## config.mk

```make
export PLATFORM = asap7
export DESIGN_NAME = vram_arbiter_flat
export DESIGN_NICKNAME = d
export VERILOG_FILES = /design/src/rtl/vram_pkg.sv /design/src/rtl/vram_arbiter_if.sv /design/src/rtl/vram_starve_ctr.sv /design/src/rtl/vram_arbiter.sv /design/src/flat_wrapper.sv
export SDC_FILE = /design/constraint.sdc
export NUM_CORES = 1
export LEC_CHECK = 0
export BUFFER_PORTS_ARGS = -buffer_cell BUFx2_ASAP7_75t_R
export CAP_MARGIN = 20
export CORE_MARGIN = 1
export CORE_UTILIZATION = 25
export CORNER = BC
export DETAILED_ROUTE_END_ITERATION = 12
export PLACE_DENSITY = 0.57
export SYNTH_ARGS = -nofsm -noshare
export SYNTH_HDL_FRONTEND = slang
export SYNTH_SLANG_ARGS = --single-unit
```

## constraint.sdc

```tcl
# times in ps, capacitances in fF
create_clock -name clk_core -period 170 [get_ports clk_core]
set_clock_uncertainty 15 [all_clocks]
set_input_delay 17 -clock clk_core [delete_from_list [all_inputs] [get_ports clk_core]]
set_output_delay 17 -clock clk_core [all_outputs]
set_load 2 [all_outputs]
```

## src/rtl/vram_pkg.sv

```systemverilog
// Shared types and default widths for the VRAM arbiter slice.
package vram_pkg;

  localparam int ADDR_W_DEF     = 14;
  localparam int DATA_W_DEF     = 16;
  localparam int STARVE_MAX_DEF = 4;

  // Type of the access issued on the previous cycle.
  typedef enum logic [1:0] {
    IDLE   = 2'd0,
    VID_RD = 2'd1,
    CPU_RD = 2'd2,
    CPU_WR = 2'd3
  } issue_state_t;

endpackage

```

## src/rtl/vram_arbiter_if.sv

```systemverilog
// Request/grant/completion and RAM-side signals of the VRAM arbiter.
interface vram_arbiter_if
  import vram_pkg::*;
#(
  parameter int ADDR_W = ADDR_W_DEF,
  parameter int DATA_W = DATA_W_DEF
);

  logic              vid_req;
  logic [ADDR_W-1:0] vid_addr;
  logic              vid_gnt;
  logic              vid_rvalid;
  logic [DATA_W-1:0] vid_rdata;

  logic              cpu_req;
  logic              cpu_we;
  logic [ADDR_W-1:0] cpu_addr;
  logic [DATA_W-1:0] cpu_wdata;
  logic              cpu_gnt;
  logic              cpu_done;
  logic [DATA_W-1:0] cpu_rdata;

  logic              mem_en;
  logic              mem_we;
  logic [ADDR_W-1:0] mem_addr;
  logic [DATA_W-1:0] mem_wdata;
  logic [DATA_W-1:0] mem_rdata;

  modport slave (
    input  vid_req, vid_addr, cpu_req, cpu_we, cpu_addr, cpu_wdata, mem_rdata,
    output vid_gnt, vid_rvalid, vid_rdata, cpu_gnt, cpu_done, cpu_rdata,
           mem_en, mem_we, mem_addr, mem_wdata
  );

  modport master (
    output vid_req, vid_addr, cpu_req, cpu_we, cpu_addr, cpu_wdata, mem_rdata,
    input  vid_gnt, vid_rvalid, vid_rdata, cpu_gnt, cpu_done, cpu_rdata,
           mem_en, mem_we, mem_addr, mem_wdata
  );

endinterface

```

## src/rtl/vram_starve_ctr.sv

```systemverilog
// Counts consecutive video wins while the CPU waits; starved flags that the CPU
// must win the next contended cycle. Registered, updates every cycle, no stall.
module vram_starve_ctr #(
  parameter int STARVE_MAX = 4
) (
  input  logic clk_core,
  input  logic reset_n,
  input  logic cpu_req,
  input  logic vid_gnt,
  input  logic cpu_gnt,
  output logic starved
);

  localparam int CNT_W = (STARVE_MAX < 1) ? 1 : $clog2(STARVE_MAX + 1);
  localparam logic [CNT_W-1:0] MAX_CNT = CNT_W'(STARVE_MAX);

  logic [CNT_W-1:0] cnt;

  always_ff @(posedge clk_core or negedge reset_n) begin
    if (!reset_n) begin
      cnt <= '0;
    end else if (!cpu_req || cpu_gnt) begin
      cnt <= '0;
    end else if (vid_gnt && (cnt != MAX_CNT)) begin
      cnt <= cnt + CNT_W'(1);
    end
  end

  assign starved = (cnt == MAX_CNT);

endmodule

```

## src/rtl/vram_arbiter.sv

```systemverilog
// Single-port VRAM arbiter: zero-latency grant, one access per cycle, read data
// and completions one cycle after grant; requesters wait (req held) until granted.
module vram_arbiter
  import vram_pkg::*;
#(
  parameter int ADDR_W     = ADDR_W_DEF,
  parameter int DATA_W     = DATA_W_DEF,
  parameter int STARVE_MAX = STARVE_MAX_DEF
) (
  input  logic           clk_core,
  input  logic           reset_n,
  vram_arbiter_if.slave  bus
);

  issue_state_t      state;
  logic              vid_gnt;
  logic              cpu_gnt;
  logic              cpu_win;
  logic              starved;
  logic              vid_rvalid_q;
  logic              cpu_done_q;
  logic [ADDR_W-1:0] addr_sel;
  logic [DATA_W-1:0] rdata_vid;
  logic [DATA_W-1:0] rdata_cpu;

  vram_starve_ctr #(
    .STARVE_MAX (STARVE_MAX)
  ) u_starve (
    .clk_core (clk_core),
    .reset_n  (reset_n),
    .cpu_req  (bus.cpu_req),
    .vid_gnt  (vid_gnt),
    .cpu_gnt  (cpu_gnt),
    .starved  (starved)
  );

  // Grants are gated by reset_n so nothing issues while reset is held.
  always_comb begin
    cpu_win  = bus.cpu_req & (~bus.vid_req | starved);
    vid_gnt  = reset_n & bus.vid_req & ~cpu_win;
    cpu_gnt  = reset_n & bus.cpu_req & cpu_win;
    addr_sel = cpu_gnt ? bus.cpu_addr : bus.vid_addr;
  end

  always_ff @(posedge clk_core or negedge reset_n) begin
    if (!reset_n) begin
      state        <= IDLE;
      vid_rvalid_q <= 1'b0;
      cpu_done_q   <= 1'b0;
    end else begin
      if (cpu_gnt) begin
        state <= bus.cpu_we ? CPU_WR : CPU_RD;
      end else if (vid_gnt) begin
        state <= VID_RD;
      end else begin
        state <= IDLE;
      end
      vid_rvalid_q <= vid_gnt;
      cpu_done_q   <= cpu_gnt;
    end
  end

  // Read data is forced to zero outside its owner's read cycle.
  always_comb begin
    rdata_vid = (state == VID_RD) ? bus.mem_rdata : '0;
    rdata_cpu = (state == CPU_RD) ? bus.mem_rdata : '0;
  end

  assign bus.vid_gnt    = vid_gnt;
  assign bus.cpu_gnt    = cpu_gnt;
  assign bus.vid_rvalid = vid_rvalid_q;
  assign bus.vid_rdata  = rdata_vid;
  assign bus.cpu_done   = cpu_done_q;
  assign bus.cpu_rdata  = rdata_cpu;
  assign bus.mem_en     = vid_gnt | cpu_gnt;
  assign bus.mem_we     = cpu_gnt & bus.cpu_we;
  assign bus.mem_addr   = addr_sel;
  assign bus.mem_wdata  = bus.cpu_wdata;

endmodule

```

## src/flat_wrapper.sv

```systemverilog
// flat-port wrapper written by rule: the top's interface ports become plain ports
module vram_arbiter_flat import vram_pkg::*;
#(
  parameter int ADDR_W     = ADDR_W_DEF,
  parameter int DATA_W     = DATA_W_DEF,
  parameter int STARVE_MAX = STARVE_MAX_DEF
)
  (clk_core, reset_n, bus_vid_req, bus_vid_addr, bus_cpu_req, bus_cpu_we, bus_cpu_addr, bus_cpu_wdata, bus_mem_rdata, bus_vid_gnt, bus_vid_rvalid, bus_vid_rdata, bus_cpu_gnt, bus_cpu_done, bus_cpu_rdata, bus_mem_en, bus_mem_we, bus_mem_addr, bus_mem_wdata);
  vram_arbiter_if #(.ADDR_W(ADDR_W), .DATA_W(DATA_W)) bus_i ();
  input  logic clk_core;
  input  logic reset_n;
  input wire logic [$bits(bus_i.vid_req)-1:0] bus_vid_req;
  input wire logic [$bits(bus_i.vid_addr)-1:0] bus_vid_addr;
  input wire logic [$bits(bus_i.cpu_req)-1:0] bus_cpu_req;
  input wire logic [$bits(bus_i.cpu_we)-1:0] bus_cpu_we;
  input wire logic [$bits(bus_i.cpu_addr)-1:0] bus_cpu_addr;
  input wire logic [$bits(bus_i.cpu_wdata)-1:0] bus_cpu_wdata;
  input wire logic [$bits(bus_i.mem_rdata)-1:0] bus_mem_rdata;
  output wire logic [$bits(bus_i.vid_gnt)-1:0] bus_vid_gnt;
  output wire logic [$bits(bus_i.vid_rvalid)-1:0] bus_vid_rvalid;
  output wire logic [$bits(bus_i.vid_rdata)-1:0] bus_vid_rdata;
  output wire logic [$bits(bus_i.cpu_gnt)-1:0] bus_cpu_gnt;
  output wire logic [$bits(bus_i.cpu_done)-1:0] bus_cpu_done;
  output wire logic [$bits(bus_i.cpu_rdata)-1:0] bus_cpu_rdata;
  output wire logic [$bits(bus_i.mem_en)-1:0] bus_mem_en;
  output wire logic [$bits(bus_i.mem_we)-1:0] bus_mem_we;
  output wire logic [$bits(bus_i.mem_addr)-1:0] bus_mem_addr;
  output wire logic [$bits(bus_i.mem_wdata)-1:0] bus_mem_wdata;
  assign bus_i.vid_req = bus_vid_req;
  assign bus_i.vid_addr = bus_vid_addr;
  assign bus_i.cpu_req = bus_cpu_req;
  assign bus_i.cpu_we = bus_cpu_we;
  assign bus_i.cpu_addr = bus_cpu_addr;
  assign bus_i.cpu_wdata = bus_cpu_wdata;
  assign bus_i.mem_rdata = bus_mem_rdata;
  assign bus_vid_gnt = bus_i.vid_gnt;
  assign bus_vid_rvalid = bus_i.vid_rvalid;
  assign bus_vid_rdata = bus_i.vid_rdata;
  assign bus_cpu_gnt = bus_i.cpu_gnt;
  assign bus_cpu_done = bus_i.cpu_done;
  assign bus_cpu_rdata = bus_i.cpu_rdata;
  assign bus_mem_en = bus_i.mem_en;
  assign bus_mem_we = bus_i.mem_we;
  assign bus_mem_addr = bus_i.mem_addr;
  assign bus_mem_wdata = bus_i.mem_wdata;
  vram_arbiter #(.ADDR_W(ADDR_W), .DATA_W(DATA_W), .STARVE_MAX(STARVE_MAX)) u_core (.clk_core(clk_core), .reset_n(reset_n), .bus(bus_i));
endmodule
```

-- After elaboration in Yosys (flattened, before gate mapping)
Cells that the tools add are included.
- output and inout port bits: 68
- logic and storage cells: 31
- input port bits: 65
- register bits after elaboration: 7
- reduce and logical (&&, ||, !) cells: 4
- muxes and demuxes: 8
- bitwise logic cells: 10
- equality and inequality tests: 4
- add/subtract/negate cells: 1
- operators with widths (kind ; count):
    $mux W16 ; 2
    $mux W14 ; 1
    $and A1 B1 Y1 ; 6
    $mux W3 ; 2
    $add A3 B1 Y3 const B ; 1
    $eq A3 B3 Y1 const B ; 1
    $ne A3 B3 Y1 const B ; 1
    $eq A2 B1 Y1 const B ; 1
    $eq A2 B2 Y1 const B ; 1
    $mux W1 ; 2
    $mux W2 ; 1
    $not A1 Y1 ; 2
    $or A1 B1 Y1 ; 2
    $reduce_bool A2 Y1 ; 1
    $logic_and A1 B1 Y1 ; 1
    $logic_not A1 Y1 ; 1
    $logic_or A1 B1 Y1 ; 1

-- Longest topological paths before layout
Gate-level depths: netlist of run 1.
- word-level depth: 8
- mapped depth: 5

-- Cells and area by module
From an unflattened synthesis of run 1, not the netlist that was laid out.
- cell total of the unflattened synthesis: 123
- area, all modules: 12.758 µm²
- by module, submodules not included (module ; cells an instance ; seq. area each (µm²) ; times used ; area an instance (µm²)):
    vram_arbiter ; 103 ; 1.137 ; 1 ; 10.133
    vram_starve_ctr ; 20 ; 1.137 ; 1 ; 2.624

-- Worst setup path before layout of run 1
No wires, ideal clock.
- path kind: reg-to-output
- from: reg u_core.u_starve.cnt[1]
- to: out bus_mem_addr[0]
- cell stages (with the launch flop): 5
- arrival: 141.2 ps
- slack: -3.2 ps
- cell sequence: DFFASRHQNx1 -> INVx1 -> OR3x2 -> BUFx6f -> AO221x2
- cells in the longest elaborated chain, start to end: 5
- RTL lines (item ; RTL line ; source):
    start, declared ; vram_starve_ctr.sv:17 ; logic [CNT_W-1:0] cnt;
    start signal, assigned ; vram_starve_ctr.sv:25 ; cnt <= cnt + CNT_W'(1);
    $eq A3 B3 Y1 ; vram_starve_ctr.sv:29 ; assign starved = (cnt == MAX_CNT);
    $or A1 B1 Y1 ; vram_arbiter.sv:39 ; cpu_win = bus.cpu_req & (~bus.vid_req | starved);
    $and A1 B1 Y1 ; vram_arbiter.sv:39 ;
    $and A1 B1 Y1 ; vram_arbiter.sv:41 ; cpu_gnt = reset_n & bus.cpu_req & cpu_win;
    $mux W14 ; vram_arbiter.sv:42 ; addr_sel = cpu_gnt ? bus.cpu_addr : bus.vid_addr;
    end, declared ; flat_wrapper.sv:27 ; output wire logic [$bits(bus_i.mem_addr)-1:0] bus_mem_addr;
Every way passes these cells.

-- Final worst setup path of run 1
- from: reg u_core.u_starve.cnt[0]
- to: out bus_mem_addr[4]
Same word-level chain as after synthesis.

==> out/metrics.yaml, run 1 <==
timing:
  setup_viol_count_final: 21
  fmaxAchievable_ghz: 5.00
  fin_crit_ps: 200
  period_share_pct: 118
  finalHoldViolCount: 0
  rsz0062_at_grt: "yes"
  worst_pin_slew_ps: 40.0
  setup_ws_ps: -29.9
  drv_slew: 0
  slew_headroom_pct: 87.5
cts:
  cts-root-buf: "BUFx2"
  clock_sinks: 6
  clk_path_buf_depth: 2
  cts-htree-levels: 1
  cts_tree: "built"
  cts_made_buffers: 3
  clk_pin_slew_ps: 10
  clock_latency_ps: 27
place:
  pre_cts_slack_ps: -8.56
  place_hpwl_um: 437
  numPortBuffers: 100
  gp_congestion: 0.501
global_routing:
  grt_pass1_wl_um: 868
  grt_use_m3_pct: 11.6
  top_usage_layer: "M2"
  grt_use_total_pct: 6.54
  grt_max_degree: 22
  grt_pass1_vias: 1881
  use_m4_pct: 4.57
  grt.overflow.total: 0
  use_m2_pct: 13.4
route:
  vias: 1960
  via_per_inst: 5.98
  m4_length_um: 103
  ant_nets: 0
  m3WireLength_um: 243
  wirelength_m2_um: 212
  first_pass_iters: 2
  drc: 0
  routedWlPerCell_um: 1.83
  finalWirelength_um: 599
  first_iter_violations: 67
status:
  violations: "negative setup slack"
  status: "complete, but fails checks"
floorplan:
  die-area_sq_um: 104
  pin_count: 133
  initial_core_util_pct: 25.5
  die_h_um: 10.2
  rows: 30
  core_sq_um: 66.0
  die_x_um: 10.2
power_and_ir_drop:
  clock_power_share_pct: 16.1
  seqPwrFrac_pct: 14.3
  peakVddDrop_uv: 1620
  p_int_mw: 0.168
  p_leak_nw: 19.4
  p_comb_share_pct: 69.6
  p_sw_share_pct: 37.1
  switchingPower_mw: 0.0994
  power.density_nw_per_um2: 9530
  p_total_mw: 0.268
setup_path:
  r2r_end: "u_core.u_starve.cnt[2]"
  startpoint: "u_core.u_starve.cnt[0]"
  crit_type: "reg2out"
  endpoint: "bus_mem_addr[4]"
  r2r_start: "u_core.u_starve.cnt[0]"
  r2r_cells: 6
  start_kind: "register"
  critical_path_required_ps: 138
  critPathCaptureType: "output pin"
  cp_data_arrival_time_ps: 168
  cp_max_fo: 8
  rrSetupSlack_ps: -18
yosys:
  synth_xor_area_share_pct: 0.952
  synthesis.area_sq_um: 16.8
  synth-seq-cells: 6
  yosysUniqueCellTypes: 24
  synth-compound-area-share_pct: 20.4
  synth.avg_cell_area_sq_um: 0.105
  syn_inst: 160
  synth_seq_area_share_pct: 13.5
  synth_fa_ha_area_share_pct: 0
  synth_simple_gate_area_share_pct: 46.7
  synth_comb_area_leader: "simple AND/OR/NAND/NOR gates"
  yosysWarnings: 1
cells_and_area:
  fin_util_pct: 42.5
  layout-drive-gt1-share_pct: 73.9
  synthToLayoutAreaGrowth_pct: 66.8
  final_nets: 335
  antenna_cells: 0
min_path:
  worstHoldPathType: "in2reg"
run:
  maxCapViolCount: 0
## cell usage after synthesis, drive strengths merged
master	instances	share of area, %
BUF	33	16
AND2	30	16
AOI21	1	0.69
OA31	1	1.3
AO31	1	1.4
AND3	50	26
OR4	1	0.69
OA21	5	3.0
NOR2	2	1.0
DFFASRHQN	6	14
INV	8	2.5
XOR2	1	0.95
AO221	14	13
AND4	2	1.4
AO32	1	0.69
OR3	1	0.61
NAND2	2	1.4
TIEHI	1	0.26
## placed cells by master (no fill, tap or decap), types with 2 or more instances in the layout
master and count:
INVx2 4, NOR2x1 2, TIEHIx1 6, BUFx6f 9, AND3x1 50, DFFASRHQNx1 6
AO221x2 14, BUFx3 60, OR3x2 2, OA21x2 5, INVx1 3, AND4x2 2
AO31x2 3, BUFx2 63, AND2x2 29
## cells by family (layout without fill, tap and decap cells)
| kind of cell | Yosys count | after routing |
|---|---|---|
| buf+inv | 41 | 141 |
| other cells | 1 | 6 |
| compound gates | 23 | 25 |
| flops | 6 | 6 |
| simple gates | 88 | 89 |
| xor+xnor | 1 | 1 |
## power by group through the flow
| stage | sequential [mW] | clock, mW | combinational [mW] |
|---|---|---|---|
| final | 0.0382 | 0.0431 | 0.186 |
| after global routing | 0.0382 | 0.0454 | 0.193 |
| after CTS | 0.0381 | 0.0435 | 0.172 |
| after detailed placement | 0.0389 | 0 | 0.160 |
| after global placement | 0.0389 | 0 | 0.160 |
| after floorplan | 0.0379 | 0 | 0.108 |
## per-layer routing
metal  vias up  part of all wire, %
M1         768                    -
M2         976                   35
M3         151                   41
M4          59                   17
M5           6                  6.3
M6           0                    0
M7           -                    0
## registers in the layout (all words and copies together), names as in the netlist
register and flops:
u_core.state 1, u_core.bus.cpu_done 1, u_core.bus.vid_rvalid 1, u_core.u_starve.cnt 3
## worst min path at each step
| stage | startpoint | endpoint | slack (ps) | cells after the start |
|---|---|---|---|---|
| 2_1_floorplan | reset_n | u_core.bus.cpu_done | -15 | 0 |
| 3_3_place_gp | reset_n | u_core.state[0] | 7 | 1 |
| 3_5_place_dp | reset_n | u_core.bus.cpu_done | 7 | 1 |
| 4_1_cts | bus_cpu_we | u_core.state[0] | 0.7 | 3 |
| 5_1_grt | bus_cpu_we | u_core.state[0] | 0.7 | 3 |
| 6_report | bus_cpu_we | u_core.state[0] | 0.9 | 3 |
## critical path, cell delays in order (launching register included)
cell and delay, ps:
DFFASRHQNx1 52, BUFx3 24, AO31x2 23, AO221x2 27
BUFx3 14
## area by class of cell
type                       instances  area, sq um
fill                             363         38.0
multi-input combinational        115         12.1
timing repair buffer             129         10.9
sequential                         6         2.27
tap                               60         1.75
inverter                           8        0.496
tie                                6        0.262
clock buffer                       3        0.219
timing repair inverter             1       0.0583
## metrics by stage
step | instance area, sq um | hold WS, ps | std cells | setup TNS, ps
final | 28.1 | 0.873 | 328 | -470
after global routing | 28.1 | 0.687 | 328 | -589
after CTS | 26.5 | 0.660 | 319 | -455
after detailed placement | 24.8 | 6.98 | 306 | -116
after global placement | 24.8 | 7.04 | 306 | -103
after floorplan | 17.1 | -14.9 | 165 | 0
## what timing repair did
action	CTS	global route
gates resized for setup	22	42
pin swaps	7	16
hold buffers	2	0
setup buffers	5	6
gates cloned	3	3
endpoints found under the setup margin	31	49
endpoints found under the hold margin	6	0
Power figures use the tool's default switching activity.
==> run 2: changes to the inputs <==
CELL_PAD_IN_SITES_DETAIL_PLACEMENT = 1   (was not set)
CELL_PAD_IN_SITES_GLOBAL_PLACEMENT = 1   (was not set)
CORE_UTILIZATION = 23   (was 25)
PLACE_DENSITY = 0.76   (was 0.57)
SKIP_CTS_REPAIR_TIMING = 1   (was not set)
==> out/metrics.yaml, run 2 (synthesized netlist as in run 1, its figures left out) <==
route:
  first_pass_iters: 2
  drc: 0
  first_iter_violations: 33
  via_per_inst: 5.99
  vias: 1947
  finalWirelength_um: 657
  routedWlPerCell_um: 2.02
  ant_nets: 0
cts:
  clk_pin_slew_ps: 10
  cts-root-buf: "BUFx2"
  cts_tree: "built"
  clk_path_buf_depth: 2
  cts_made_buffers: 3
  clock_sinks: 6
  cts-htree-levels: 1
  clock_latency_ps: 26
timing:
  slew_headroom_pct: 86.4
  period_share_pct: 118
  fmaxAchievable_ghz: 4.97
  setup_viol_count_final: 40
  rsz0062_at_grt: "yes"
  setup_ws_ps: -31.2
  finalHoldViolCount: 0
  drv_slew: 0
  fin_crit_ps: 201
  worst_pin_slew_ps: 43.4
cells_and_area:
  multi_input_area_sq_um: 12.1
  largest_register: "u_core.u_starve.cnt"
  layout-drive-gt1-share_pct: 73.4
  finish.instance_area_sq_um: 27.9
  layout.cells.most_common: "BUFx3"
  fillerInstances: 489
  final_nets: 330
  antenna_cells: 0
  final_cell_mix: "60 x BUFx3, 56 x BUFx2, 50 x AND3x1, 29 x AND2x2, 14 x AO221x2"
  largest_reg_flops: 3
  synthToLayoutAreaGrowth_pct: 65.5
  final_cells: 325
  seq_area_sq_um: 2.27
power_and_ir_drop:
  power.density_nw_per_um2: 9560
  p_leak_nw: 19.2
  peakVddDrop_uv: 2580
floorplan:
  core_sq_um: 71.0
  initial_core_util_pct: 23.7
  die_h_um: 10.6
  die_x_um: 10.6
  rows: 31
  die-area_sq_um: 111
  pin_count: 133
setup_path:
  r2r_start: "u_core.u_starve.cnt[0]"
  cp_data_arrival_time_ps: 169
  rrSetupSlack_ps: 0.2
  start_kind: "register"
  crit_type: "reg2out"
  endpoint: "bus_mem_addr[7]"
  critical_path_required_ps: 138
  critPathCaptureType: "output pin"
  startpoint: "u_core.u_starve.cnt[0]"
  r2r_cells: 4
  r2r_end: "u_core.u_starve.cnt[2]"
  cp_max_fo: 5
global_routing:
  grt_pass1_vias: 1836
  grt_pass1_wl_um: 890
  grt.overflow.total: 0
  grt_use_total_pct: 6.11
  grt_max_degree: 22
place:
  numPortBuffers: 100
  dp_cells: 309
  gp_congestion: 0.540
  dpl_cell_area_sq_um: 25.0
  place_hpwl_um: 470
min_path:
  min_from: "bus_cpu_we"
  hold_depth: 3
  worstHoldPathType: "in2reg"
run:
  maxCapViolCount: 0
status:
  status: "complete, but fails checks"
  violations: "negative setup slack"
run 2: changes by cell type in the layout (fill, tap and decap cells not counted):
cell    change
BUFx2       -7
BUFx4f      +1
BUFx6f      +1
INVx3       +1
INVx4       -1
run 2: layout make-up:
class | count | area share, %
multi-input combinational | 115 | 43.4
timing repair buffer | 124 | 38.3
sequential | 6 | 8.16
tap | 62 | 6.49
inverter | 8 | 1.73
tie | 6 | 0.941
clock buffer | 3 | 0.785
timing repair inverter | 1 | 0.209
run 2: stage by stage:
stage / setup slack [ps] / utilization, % / total power [mW] / TNS [ps] / hold slack, ps
after floorplan: 0.974 / - / 0.146 / 0 / -14.9
after global placement: -7.67 / 35.2 / 0.198 / -103 / 7.31
after CTS: -38.5 / 35.5 / 0.243 / -627 / -26.9
final: -31.2 / 39.3 / 0.266 / -534 / 2.27
after global routing: -35.7 / 39.3 / 0.276 / -697 / 2.35
after detailed placement: -8.72 / 35.2 / 0.199 / -119 / 7.29
run 2: layer usage:
metal / routed length, um / track usage [%] / share of wire [%]
M7: 0 / 0 / 0
M6: 1 / 0.351 / 0.15
M5: 12 / 1.22 / 1.8
M4: 103 / 4.93 / 16
M3: 285 / 10.2 / 43
M2: 253 / 13.6 / 39
run 2: report_power, final:
part	internal (mW)	switching, mW
sequential	0.0362	0.00259
clock	0.0235	0.0210
combinational	0.106	0.0773
run 2: worst min-delay path by stage:
stage                                   endpoint
after floorplan              u_core.bus.cpu_done
after global placement    u_core.u_starve.cnt[0]
after detailed placement  u_core.u_starve.cnt[0]
after CTS                 u_core.u_starve.cnt[0]
after global routing             u_core.state[0]
final                            u_core.state[0]
run 2: worst max-delay path, stage by stage (launching register included):
cell and delay [ps]:
DFFASRHQNx1 57, BUFx3 23, AO31x2 20, AO221x2 26, BUFx3 14
